$ cat src/rtl/uart_tx_ctrl.sv
// UART transmit controller: frames a parallel word as START / DATA / [PARITY] / STOP
// around an external serializer, with a 1-deep hold buffer for back-to-back frames.
`timescale 1ns/1ps
module uart_tx_ctrl #(
  parameter int DATA_WIDTH  = 8,
  parameter int SER_TIMEOUT = 9
) (
  input  logic                  CLK,
  input  logic                  RST,
  input  logic [DATA_WIDTH-1:0] P_Data,
  input  logic                  Data_Valid,
  input  logic                  PAR_EN,
  input  logic                  PAR_TYP,
  input  logic                  ser_data,
  input  logic                  ser_done,
  output logic                  ser_en,
  output logic                  Ser_Load,
  output logic [DATA_WIDTH-1:0] Ser_P_Data,
  output logic                  TX_OUT,
  output logic                  Busy,
  output logic                  Overrun,
  output logic                  Frame_Err
);

  localparam int CW = $clog2(SER_TIMEOUT + 1);

  typedef enum logic [2:0] {IDLE, START, DATA, PARITY, STOP} state_t;

  // Parity type is folded into par_bit at capture, so it is not kept separately.
  typedef struct packed {
    logic [DATA_WIDTH-1:0] data;
    logic                  par_en;
    logic                  par_bit;
  } word_t;

  state_t        state;
  word_t         frame, hold;
  logic          pending;
  logic [CW-1:0] cnt;

  function automatic word_t mk_word(input logic [DATA_WIDTH-1:0] d,
                                    input logic en, input logic typ);
    word_t w;
    w.data    = d;
    w.par_en  = en;
    w.par_bit = (^d) ^ typ;
    return w;
  endfunction

  always_ff @(posedge CLK or posedge RST) begin
    if (RST) begin
      state     <= IDLE;
      frame     <= '0;
      hold      <= '0;
      pending   <= 1'b0;
      cnt       <= '0;
      Overrun   <= 1'b0;
      Frame_Err <= 1'b0;
    end else begin
      Overrun   <= 1'b0;
      Frame_Err <= 1'b0;
      case (state)
        IDLE: begin
          if (pending) begin
            frame   <= hold;
            state   <= START;
            pending <= Data_Valid;
            if (Data_Valid) hold <= mk_word(P_Data, PAR_EN, PAR_TYP);
          end else if (Data_Valid) begin
            frame <= mk_word(P_Data, PAR_EN, PAR_TYP);
            state <= START;
          end
        end
        START: begin
          cnt   <= '0;
          state <= DATA;
        end
        DATA: begin
          if (ser_done) begin
            state <= frame.par_en ? PARITY : STOP;
          end else if (cnt == CW'(SER_TIMEOUT - 1)) begin
            state     <= STOP;
            Frame_Err <= 1'b1;
          end else begin
            cnt <= cnt + CW'(1);
          end
        end
        PARITY: state <= STOP;
        STOP: begin
          // A word arriving in STOP with the buffer empty goes straight to the frame.
          if (pending) begin
            frame   <= hold;
            pending <= 1'b0;
            state   <= START;
          end else if (Data_Valid) begin
            frame <= mk_word(P_Data, PAR_EN, PAR_TYP);
            state <= START;
          end else begin
            state <= IDLE;
          end
        end
        default: state <= IDLE;
      endcase

      if (state != IDLE && Data_Valid) begin
        if (pending) begin
          Overrun <= 1'b1;
        end else if (state != STOP) begin
          hold    <= mk_word(P_Data, PAR_EN, PAR_TYP);
          pending <= 1'b1;
        end
      end
    end
  end

  assign Busy       = (state != IDLE);
  assign ser_en     = (state == DATA);
  assign Ser_Load   = (state == START);
  assign Ser_P_Data = frame.data;

  always_comb begin
    TX_OUT = 1'b1;
    case (state)
      IDLE:    TX_OUT = 1'b1;
      START:   TX_OUT = 1'b0;
      DATA:    TX_OUT = ser_data;
      PARITY:  TX_OUT = frame.par_bit;
      STOP:    TX_OUT = 1'b1;
      default: TX_OUT = 1'b1;
    endcase
  end

endmodule

$ cat config.mk
export PLATFORM = ihp-sg13g2
export DESIGN_NAME = uart_tx_ctrl
export DESIGN_NICKNAME = d
export VERILOG_FILES = /design/src/rtl/uart_tx_ctrl.sv
export SDC_FILE = /design/constraint.sdc
export NUM_CORES = 1
export LEC_CHECK = 0
export BUFFER_PORTS_ARGS = -buffer_cell sg13g2_buf_2
export CORE_MARGIN = 20
export CORE_UTILIZATION = 30
export DETAILED_ROUTE_END_ITERATION = 8
export GPL_TIMING_DRIVEN = 0
export SETUP_SLACK_MARGIN = 0.02
export SLEW_MARGIN = 10
export SYNTH_ARGS = -nofsm -noshare
export SYNTH_HDL_FRONTEND = slang
export SYNTH_SLANG_ARGS = --single-unit
$ cat constraint.sdc
create_clock -name CLK -period 1.2 [get_ports CLK]
set_clock_uncertainty 0.05 [all_clocks]
set_input_delay 0.06 -clock CLK [delete_from_list [all_inputs] [get_ports CLK]]
set_output_delay 0.06 -clock CLK [all_outputs]
set_load 0.1 [all_outputs]
======== Word-level counts from Yosys, hierarchy flattened ========
Cells that the tools add are included.
cells by class
  $add $sub $neg .......................... 1
  multiplexer cells ....................... 30
  bitwise operators ....................... 1
  equal/unequal tests ..................... 10
  reduce and logical (&&, ||, !) cells .... 10
operators by type and width
  operator               number
  $mux W10               8
  $mux W3                5
  $pmux W3 S5            1
  $mux W1                11
  $mux W4                2
  $pmux W4 S2            1
  $reduce_xor A8 Y1      1
  $eq A3 B2 Y1 const B   2
  $ne A3 B3 Y1 const B   2
  $add A4 B1 Y4 const B  1
  $eq A4 B4 Y1 const B   1
  $ne A2 B2 Y1 const B   2
  $reduce_and A2 Y1      2
  $reduce_bool A2 Y1     2
  $eq A3 B1 Y1 const B   1
  $eq A3 B3 Y1 const B   1
  $logic_not A3 Y1       1
  $ne A3 B2 Y1 const B   1
  $pmux W1 S3            1
  $reduce_and A3 Y1      1
  $reduce_bool A3 Y1     1
  $pmux W1 S2            1
  $reduce_or A2 Y1       1
  $logic_and A1 B1 Y1    1
  $xor A1 B1 Y1          1
word-level totals
  output and inout bits ................... 14
  bits in registers ....................... 30

======== Depth between registers and ports, before layout ========
Gate-level depths: netlist of the first run.
  word-level depth ........................ 8
  gate-level depth with buffers ........... 6
  mapped depth without buffers ............ 5

======== Least setup slack after synthesis of the first run ========
No wires, ideal clock.
  kind .................................... flip-flop to flip-flop
  start ................................... reg state[0]
  end ..................................... reg state[0]
  buffers on the path ..................... 0
  cell stages (with the launch flop) ...... 5
  slack ................................... -193 ps
  data arrival time ....................... 1,221 ps
  required time ........................... 1,027 ps
  clock period less this slack ............ 1,393 ps
  cell sequence ........................... dfrbpq_1 -> nand2b_2 -> nor2_1 -> nand3_1 -> nand2_1
on the way
  longest elaborated chain between the ends .. 3
ends and longest elaborated chain
  what                                line  source
  from (decl)                         36    state_t state;
  from (signal assigned)              80    state <= frame.par_en ? PARITY : STOP;
  $eq A3 B2 Y1 (*)                    --
  named net ser_en                    16    output logic ser_en,
  $ne A3 B2 Y1 (no source line)       --
  $reduce_and A2 Y1 (no source line)  --
Mark *: on every way through the listed nets, which the timed path passes. The rest lies on a longest branch.
A chain may end at the register's enable or synchronous reset.

======== Worst setup path after layout of the first run ========
  start ................................... reg state[1]
  end ..................................... reg frame, in the netlist Ser_P_Data[0]
on the way
  longest elaborated chain between the ends .. 3
ends and longest elaborated chain
  what                                              line  source
  $eq A3 B3 Y1 or $logic_not A3 Y1 (tied branches)  62    case (state)
  $reduce_or A2 Y1 (no source line) (*)             --
  $reduce_and A2 Y1 (no source line) (*)            --
  to (signal assigned)                              65    frame <= hold;
  to (signal assigned)                              70    frame <= mk_word(P_Data, PAR_EN, PAR_TYP);
  to (signal assigned)                              92    frame <= hold;
  to (decl)                                         37    word_t frame, hold;
Every way passes the cells marked *; elsewhere a longest branch is shown, timed or not.

==> results of run 1 <==
==> cells by family (layout without fill, tap and decap cells) <==
group	after synthesis	count (layout)
compound gates	26	26
xor+xnor	10	10
buf+inv	20	87
flops	30	30
mux	10	10
simple gates	54	54
==> cell usage in the layout, fill, tap and decap left out, types with 8 or more instances in the layout <==
cell type       n
inv_1           8
a21oi_1        20
nor2_1         13
buf_4          14
dlygate4sd3_1  10
dfrbpq_1       28
buf_2          28
mux2_1         10
xnor2_1         9
buf_1          23
==> layer usage <==
layer   wire length [um]  up-vias  global-route usage (%)
Metal1                 -      652                       -
Metal2              2620      501                    10.3
Metal3              2280       10                    6.55
Metal4                55        0                       0
Metal5                 0        -                       0
==> area by class of cell <==
| type | count | area (sq um) | share of cell area, % |
|---|---|---|---|
| timing repair buffer | 51 | 555 | 16.1 |
| sequential | 30 | 1470 | 42.8 |
| clock inverter | 2 | 10.9 | 0.316 |
| multi-input combinational | 100 | 1060 | 30.8 |
| buffer | 13 | 136 | 3.95 |
| inverter | 7 | 39.9 | 1.16 |
| clock buffer | 14 | 167 | 4.85 |
==> worst max-delay path by stage <==
stage | endpoint | depth (start not counted) | from | slack, ns
after global routing | pending | 6 | pending | 0.003
after CTS | Ser_P_Data[0] | 8 | state[1] | 0.04
after detailed placement | Ser_P_Data[0] | 8 | state[1] | -0.19
after floorplan | TX_OUT | 3 | state[0] | 0.01
final | Ser_P_Data[0] | 8 | state[1] | 0.09
after global placement | hold[3] | 2 | RST | 0.09
==> report_power, final <==
group / internal, mW / switching (mW)
logic: 0.794 / 1.40
registers: 1.98 / 0.172
clock network: 0.325 / 0.257
total: 3.10 / 1.82
==> flip-flops by register name, summed over array words and instances, names as in the netlist <==
name	flops
pending	1
Ser_P_Data	8
state	3
cnt	4
frame	2
Frame_Err	1
hold	10
Overrun	1
==> timing repair <==
action                                  in CTS  in global routing
setup buffers                                3                  0
pin swaps                                    1                  0
endpoints found under the setup margin      16                 21
hold endpoints to repair                    10                  1
hold buffers                                 9                  1
resized for setup                            6                  6
==> through the flow <==
step | utilization [%] | power [mW] | TNS [ns] | cells
6_report | 40.1 | 4.92 | 0 | 217
5_1_grt | 40.1 | 5.18 | 0 | 217
4_1_cts | 39.7 | 4.92 | 0 | 216
3_5_place_dp | 35.4 | 4.24 | -1.76 | 188
3_3_place_gp | 34.5 | 4.17 | 0 | 178
2_1_floorplan | - | 3.77 | 0 | 150
==> worst max-delay path, stage by stage, from the launching register on <==
cell,delay [ns]
dfrbpq_1,0.21
nor2_2,0.11
nor2b_1,0.12
buf_2,0.10
buf_4,0.12
buf_8,0.08
buf_4,0.11
nor2_1,0.04
a21oi_1,0.05
==> metrics.txt, run 1 <==
final setup fails 0; fillcell total 544; Die Width 135 um; overall die height 135 um; vias per cell 5.36; 1st-iter DRT viols 37; top cell type's share of synthesized area 54.5%; Total Routing Usage GR 4.10%; Mapped Area 2700 sq um; Hold Path Stages 2; initial antenna violation count 0; top-count cell post-synth dfrbpq_1; Vias 1163; Seq/Total Area, Yosys 54.5%; clk buf depth 2; r2r setup slk 0.09 ns; Detailed Place HPWL 3660 um; core area 8580 sq um; RSZ-0062 raised after global routing yes; CP Launch Type flop; final worst setup slack 0.0873 ns; Congestion Overflow GR 0; CTS Root Cell buf_4; Reg-to-Reg End Ser_P_Data[0]; latest clock arrival within the worst-skew pair 0.22 ns; share of cells above drive strength 1 25.3%; ys flop type dfrbpq_1; antenna viol nets, final 0; reg2reg start state[1]; num rows 24; Yosys cell types 28; die area 18200 sq um; compound-gate portion of the synthesized area 8.74%; Yosys Warn Count 1; drt pass-1 iters 3; DP Worst Slack -0.193 ns; max-slew violations 0; WL/cell 22.8 um; Setup CP Type flop to flop; min-delay src P_Data[7]; # port buffers 28; Required @ worst endpoint 1.25 ns; P_leak 341 nW; residual DRC count 0; worst path arrival time 1.17 ns; worst slew pin tran 0.227 ns; vias in the first global route 1244; Final Wtd Congestion 0.486; Avg Cell Area, Syn 18.0 sq um; wire length of the first global-routing pass 7830 um; Synth top cells by count dfrbpq_1, a21oi_1, nor2_1, mux2_1; multiplexer share of the synthesized area 6.72%; pwr/cell area 1430 nW/um^2; Placed Area 3030 sq um; CTS sink count 30; clk slew on worst S/H paths 0.04 ns; Initial Utilization 31.5%; Hold Path End hold[9]; total CTS buffers 9; Final Cell Area 3440 sq um; synthesis-stage register bit count 30; Final nets 227; Hold WS 0.0133 ns; htree depth 3; endpoints failing hold 0; status finished clean; reg2reg path depth 8; period utilization 92.7%; Simple-Gate Fraction of Synth Area 18.2%; post-synthesis cell count 150; CP Max Fanout 8; final worst path period need 1.11 ns; largest family of logic cells by synthesized area simple AND/OR/NAND/NOR gates; critical path endpoint category flop; CTS tree done; fmax 899 MHz; io pins 29; largest net degree at the start of global routing 9; max-fanout violation count 0; antenna cells 0; Taps Inserted 0; maxcap violations 0; WL final 4950 um; xor/xnor share of the synthesized area 5.38%; Max IR drop VDD 11000 uV; area growth from synthesis to layout 27.6%; Synth area leaders dfrbpq_1, a21oi_1, mux2_1; Slew headroom 90.9%; syn_nets 165; hold crit path type input port to flop; cell taking the most area after synthesis dfrbpq_1
Note: power is estimated with default switching activity, not from simulation.
==> run 2, diff against run 1 <==
- ABC_AREA: default -> 1
==> run 2 against run 1 <==
Combinational power down 2%. Synthesized cell count is 25% higher. Core utilization up 0.34 points. Design area is 2.4% higher. Flip-flop and latch count is the same. Setup slack barely moved. Sequential power decreased by 2%. Die area grew 2.3%. Maximum frequency about the same. Sequential share of layout area is 0.99 points lower.
==> metrics.txt, run 2 <==
setup TNS 0 ns (unchanged); worst path arrival time 1.00 ns (-0.17 ns); status finished clean; Mapped Area 2790 sq um (+3.3%); slowest stage delay, CP 0.21 ns (about the same); htree depth 3 (unchanged); Detailed Place HPWL 3920 um (+7.0%); cell taking the most area after synthesis dfrbpq_1; latest clock arrival within the worst-skew pair 0.22 ns (about the same); commonest cells after routing, fill and taps aside buf_2, inv_1, dfrbpq_1; Most flops, register hold; hold crit path type input port to flop; top-count cell post-synth dfrbpq_1; max-slew violations 0 (unchanged); antenna cells 0 (unchanged); post-synthesis cell count 187 (+25%); CP startpoint state[1]; reg2reg start state[1]; final setup fails 0 (unchanged); largest net degree at the start of global routing 9 (unchanged); Slowest-stage cell, CP dfrbpq_2; Setup CP Type flop to primary output; maxcap violations 0 (unchanged); area growth from synthesis to layout 26.5%; Seq/Total Area, Yosys 52.7% (-1.7 points); antenna viol nets, final 0 (unchanged); CTS Root Cell buf_4; Placed Area 3120 sq um (+2.8%); core area 8710 sq um (+1.5%); Die Width 136 um (+1.1%); share of cells above drive strength 1 20.3% (-5.0 points); Yosys Warn Count 1 (unchanged); residual DRC count 0 (unchanged); RSZ-0062 raised after global routing no; critical path endpoint category primary output; drt pass-1 iters 4 (+1); wire length of the first global-routing pass 8290 um (+5.9%); Hold WS 0.0187 ns (+0.00533 ns); Max IR drop VDD 10100 uV (-8.1%); Final nets 267 (+18%); Slew headroom 90.4% (-0.54 points); Final Cell Area 3530 sq um (+2.4%); total CTS buffers 9 (unchanged); Worst path top cell family by delay buffers and inverters; Avg Cell Area, Syn 14.9 sq um (-17%); clk slew on worst S/H paths 0.04 ns (about the same); commonest non-fill, non-tap cell in the layout buf_2; period utilization 92.7% (about the same); vias per cell 5.24 (-2.3%); syn_nets 202 (+22%); io pins 29 (unchanged); max-fanout violation count 0 (unchanged); Synth top cells by count dfrbpq_1, inv_1, nand2_1, nor2_1, a21oi_1; synthesis-stage register bit count 30 (unchanged); 1st-iter DRT viols 48 (+30%); CP Max Fanout 5 (-3); Yosys cell types 24 (-14%); overall die height 136 um (+1.1%); pwr/cell area 1370 nW/um^2 (-4.2%); Initial Utilization 32.0% (+0.55 points); Taps Inserted 0 (unchanged); Synth area leaders dfrbpq_1, nand2_1, nor2_1; CTS sink count 30 (unchanged); # port buffers 28 (unchanged); CTS tree done; Required @ worst endpoint 1.09 ns (-0.16 ns); vias in the first global route 1411 (+13%); Vias 1341 (+15%); Total Routing Usage GR 4.18% (+0.080 points); num rows 24 (unchanged); top cell type's share of synthesized area 52.7% (-1.7 points); clk buf depth 2 (unchanged); CP Launch Type flop; crit-path cells inv_4 -> nor3_2 -> buf_1 -> a22oi_1 -> buf_2; Congestion Overflow GR 0 (unchanged); WL final 5260 um (+6.2%); fmax 899 MHz (about the same); ys flop type dfrbpq_1; final worst path period need 1.11 ns (-0.000398 ns); DP Worst Slack -0.121 ns (+0.0728 ns); P_leak 340 nW (-0.18%); die area 18600 sq um (+2.3%); initial antenna violation count 0 (unchanged); worst slew pin tran 0.241 ns (+0.0137 ns); endpoints failing hold 0 (unchanged); Final Wtd Congestion 0.498 (+2.5%); max FFs per register 10 (unchanged); WL/cell 20.5 um (-10%); Buf/Inv on CP 3 (-1); final worst setup slack 0.0877 ns (+0.000398 ns); min-delay src P_Data[2]
-- run 2: changes by cell type after synthesis, sizes merged, moves of 2 or more --
cell / change
a21oi: -6
or4: -2
xnor2: -3
a21o: +7
inv: +21
mux2: -8
o21ai: +6
or2: -2
nand2: +20
nor2: +11
nor2b: -4
and2: -3
nor3: +2
-- run 2: final cells by class --
cell class                 count  area, sq um
multi-input combinational    116         1070
buffer                        13         96.2
inverter                      28          158
clock buffer                  13          160
sequential                    30         1470
fill                         564         5180
timing repair buffer          54          561
clock inverter                 2         10.9
-- run 2: kinds of logic after synthesis --
| family | share of synthesized area (%) |
|---|---|
| flops | 52.7 |
| compound gates | 12.0 |
| simple gates | 21.7 |
| xor+xnor | 3.13 |
| buf+inv | 9.11 |
| mux | 1.30 |
-- run 2: path summary, 6_finish.rpt --
path,endpoint,slack [ns],cells after the start
worst max-delay path,TX_OUT,0.09,5
worst min-delay path,hold[4],0.02,3
worst max register to register,cnt[2],0.09,7
worst min register to register,cnt[0],0.25,1
max in group asynchronous,Ser_P_Data[4],0.54,4
min in group asynchronous,Ser_P_Data[1],0.25,3
-- run 2: worst min-delay path, cell delays in order --
cell	delay (ns)
buf_2	0.06
inv_1	0.06
a21oi_1	0.07
-- run 2: per-layer routing --
metal / vias up / GRT usage [%] / routed length, um
Metal2: 580 / 10.4 / 2830
Metal4: 0 / 0 / 93
Metal5: - / 0 / 0
Metal3: 19 / 6.77 / 2340
Metal1: 742 / - / -
-- run 2: where the power goes --
group	switching, mW	internal [mW]	total, mW
clock network	0.255	0.316	0.572
logic	1.47	0.672	2.15
registers	0.129	1.98	2.11
-- run 2: what timing repair did --
| item | CTS | global route |
|---|---|---|
| setup buffers | 0 | 6 |
| endpoints found under the setup margin | 9 | 19 |
| hold endpoints to repair | 10 | 0 |
| resized for setup | 4 | 6 |
| hold buffers | 10 | 0 |
| pin swaps | 0 | 2 |
-- run 2: stage by stage --
stage / std cells / total power [mW] / util [%]
final: 256 / 4.83 / 40.5
after global routing: 256 / 5.08 / 40.5
after CTS: 250 / 4.79 / 39.7
after detailed placement: 225 / 4.17 / 35.8
after global placement: 215 / 4.08 / 35.0
after floorplan: 187 / 3.68 / -
==> run 3, diff against run 2 <==
- BUFFER_PORTS_ARGS: -buffer_cell sg13g2_buf_2 -> -buffer_cell sg13g2_buf_4
==> run 3 against run 2 <==
Design area increased by 4.0%. Cell count decreased by 0.78%. Die area unchanged. First-iteration DRC count increased by 71%. Maximum frequency increased by 2.3%. Total power increased by 1.8%. Count of clock-buffer cells in the layout unchanged. Hold slack improved by 0.054 ns. Flip-flop and latch count unchanged. Sequential power about the same.
==> metrics.txt, run 3 (synthesized netlist as in run 2, its figures left out) <==
Slowest-stage cell, CP dfrbpq_2; endpoints failing hold 0 (unchanged); WL/cell 20.4 um (-0.86%); core area 8710 sq um (unchanged); CP Depth 8 (+3); largest net degree at the start of global routing 9 (unchanged); vias per cell 5.29 (+1.0%); Taps Inserted 0 (unchanged); max-fanout violation count 0 (unchanged); RSZ-0062 raised after global routing yes; total CTS buffers 9 (unchanged); die area 18600 sq um (unchanged); residual DRC count 0 (unchanged); clk buf depth 2 (unchanged); htree depth 3 (unchanged); area growth from synthesis to layout 31.6%; max-slew violations 0 (unchanged); Final Wtd Congestion 0.498 (about the same); Max IR drop VDD 10800 uV (+6.8%); Setup CP Type flop to flop; final worst path period need 1.09 ns (-0.0250 ns); antenna cells 0 (unchanged); final setup fails 0 (unchanged); worst slew pin tran 0.236 ns (-0.00436 ns); latest clock arrival within the worst-skew pair 0.22 ns (about the same); worst path arrival time 1.13 ns (+0.13 ns); Congestion Overflow GR 0 (unchanged); io pins 29 (unchanged); WL final 5170 um (-1.6%); maxcap violations 0 (unchanged); Placed Area 3270 sq um (+4.9%); initial antenna violation count 0 (unchanged); CTS tree done; Reg-to-Reg End Ser_P_Data[3]; crit-path cells nor2_2 -> inv_1 -> nor2_2 -> buf_4 -> buf_2 -> buf_4 -> nor2_1 -> a21oi_1; Design Power 4.92 mW (+1.8%); Final nets 265 (-0.75%); status finished clean; drt pass-1 iters 4 (unchanged); Detailed Place HPWL 4000 um (+2.0%); max FFs per register 10 (unchanged); overall die height 136 um (unchanged); CTS Root Cell buf_4; commonest cells after routing, fill and taps aside buf_4, inv_1, dfrbpq_1; fillcell total 562 (-0.35%); Buf/Inv on CP 4 (+1); # port buffers 28 (unchanged); Initial Utilization 32.0% (unchanged); share of cells above drive strength 1 20.5% (+0.16 points); Total Routing Usage GR 4.22% (+0.039 points); period utilization 90.6% (-2.1 points); vias in the first global route 1404 (-0.50%); CP startpoint state[1]; antenna viol nets, final 0 (unchanged); CP Max Fanout 8 (+3); CP Launch Type flop; critical path endpoint category flop; r2r setup slk 0.11 ns (+0.02 ns); Die Width 136 um (unchanged); fmax 920 MHz (+2.3%); Slew headroom 90.6% (+0.17 points); Final Cell Area 3670 sq um (+4.0%); CTS sink count 30 (unchanged); wire length of the first global-routing pass 8320 um (+0.35%); hold crit path type input port to flop; reg2reg start state[1]; Vias 1344 (+0.22%); Most flops, register hold; 1st-iter DRT viols 82 (+71%); Critical Path Sink Ser_P_Data[3]; clk slew on worst S/H paths 0.04 ns (about the same); commonest non-fill, non-tap cell in the layout buf_4; pwr/cell area 1340 nW/um^2 (-2.1%); reg2reg path depth 8 (+1); slowest stage delay, CP 0.21 ns (about the same); num rows 24 (unchanged); Worst path top cell family by delay buffers and inverters; P_leak 333 nW (-2.0%); Required @ worst endpoint 1.24 ns (+0.15 ns)
-- run 3: cell count changes in the layout (fill, tap and decap cells not counted) --
cell / before / now
dlygate4sd3_1: 10 / 11
buf_4: 12 / 39
buf_2: 32 / 5
buf_1: 26 / 23
-- run 3: metrics by stage --
step | hold slack, ns | utilization [%] | cells | setup WS, ns | setup TNS (ns)
2_1_floorplan | 0.0687 | - | 187 | -0.433 | -2.19
3_3_place_gp | 0.157 | 36.7 | 215 | 0.0314 | 0
3_5_place_dp | 0.167 | 37.5 | 225 | -0.173 | -0.704
4_1_cts | 0.0633 | 41.8 | 252 | 0.0432 | 0
5_1_grt | 0.0941 | 42.1 | 254 | 0.0203 | 0
6_report | 0.0729 | 42.1 | 254 | 0.113 | 0
-- run 3: worst min path at each step --
stage / to / slack (ns) / from / depth (start not counted)
finish: pending / 0.07 / Data_Valid / 5
global route: pending / 0.09 / Data_Valid / 5
CTS: pending / 0.06 / Data_Valid / 5
detailed placement: Frame_Err / 0.17 / ser_done / 2
global placement: Frame_Err / 0.16 / ser_done / 2
floorplan: Frame_Err / 0.07 / ser_done / 1
-- run 3: metal layers --
metal   GRT usage, %  wire, um
Metal2          10.8      2780
Metal5             0         0
Metal3          6.58      2260
Metal4             0       124
-- run 3: where the power goes --
group	internal [mW]	total (mW)	switching, mW
clock	0.316	0.569	0.253
combinational	0.762	2.23	1.47
sequential	1.98	2.12	0.134
-- run 3: tightest hold or removal path, stage by stage --
cell	delay [ns]
buf_4	0.07
inv_1	0.05
nor3_1	0.04
inv_1	0.04
o21ai_1	0.05
-- run 3: timing repair --
action | CTS | global route
gates cloned | 0 | 0
setup buffers | 1 | 2
resized for setup | 4 | 5
hold buffers | 11 | 0
hold endpoints to repair | 11 | 0
pin swaps | 1 | 1
setup endpoints to repair | 8 | 13
-- run 3: final cells by class --
type / instances / area (sq um) / area share [%]
plain buffers: 13 / 96.2 / 2.62
clock buffers: 13 / 160 / 4.35
clock inverters: 2 / 10.9 / 0.297
inverters: 28 / 158 / 4.30
multi-input cells: 116 / 1070 / 29.1
flip-flops and latches: 30 / 1470 / 40.2
repair buffers: 52 / 702 / 19.1
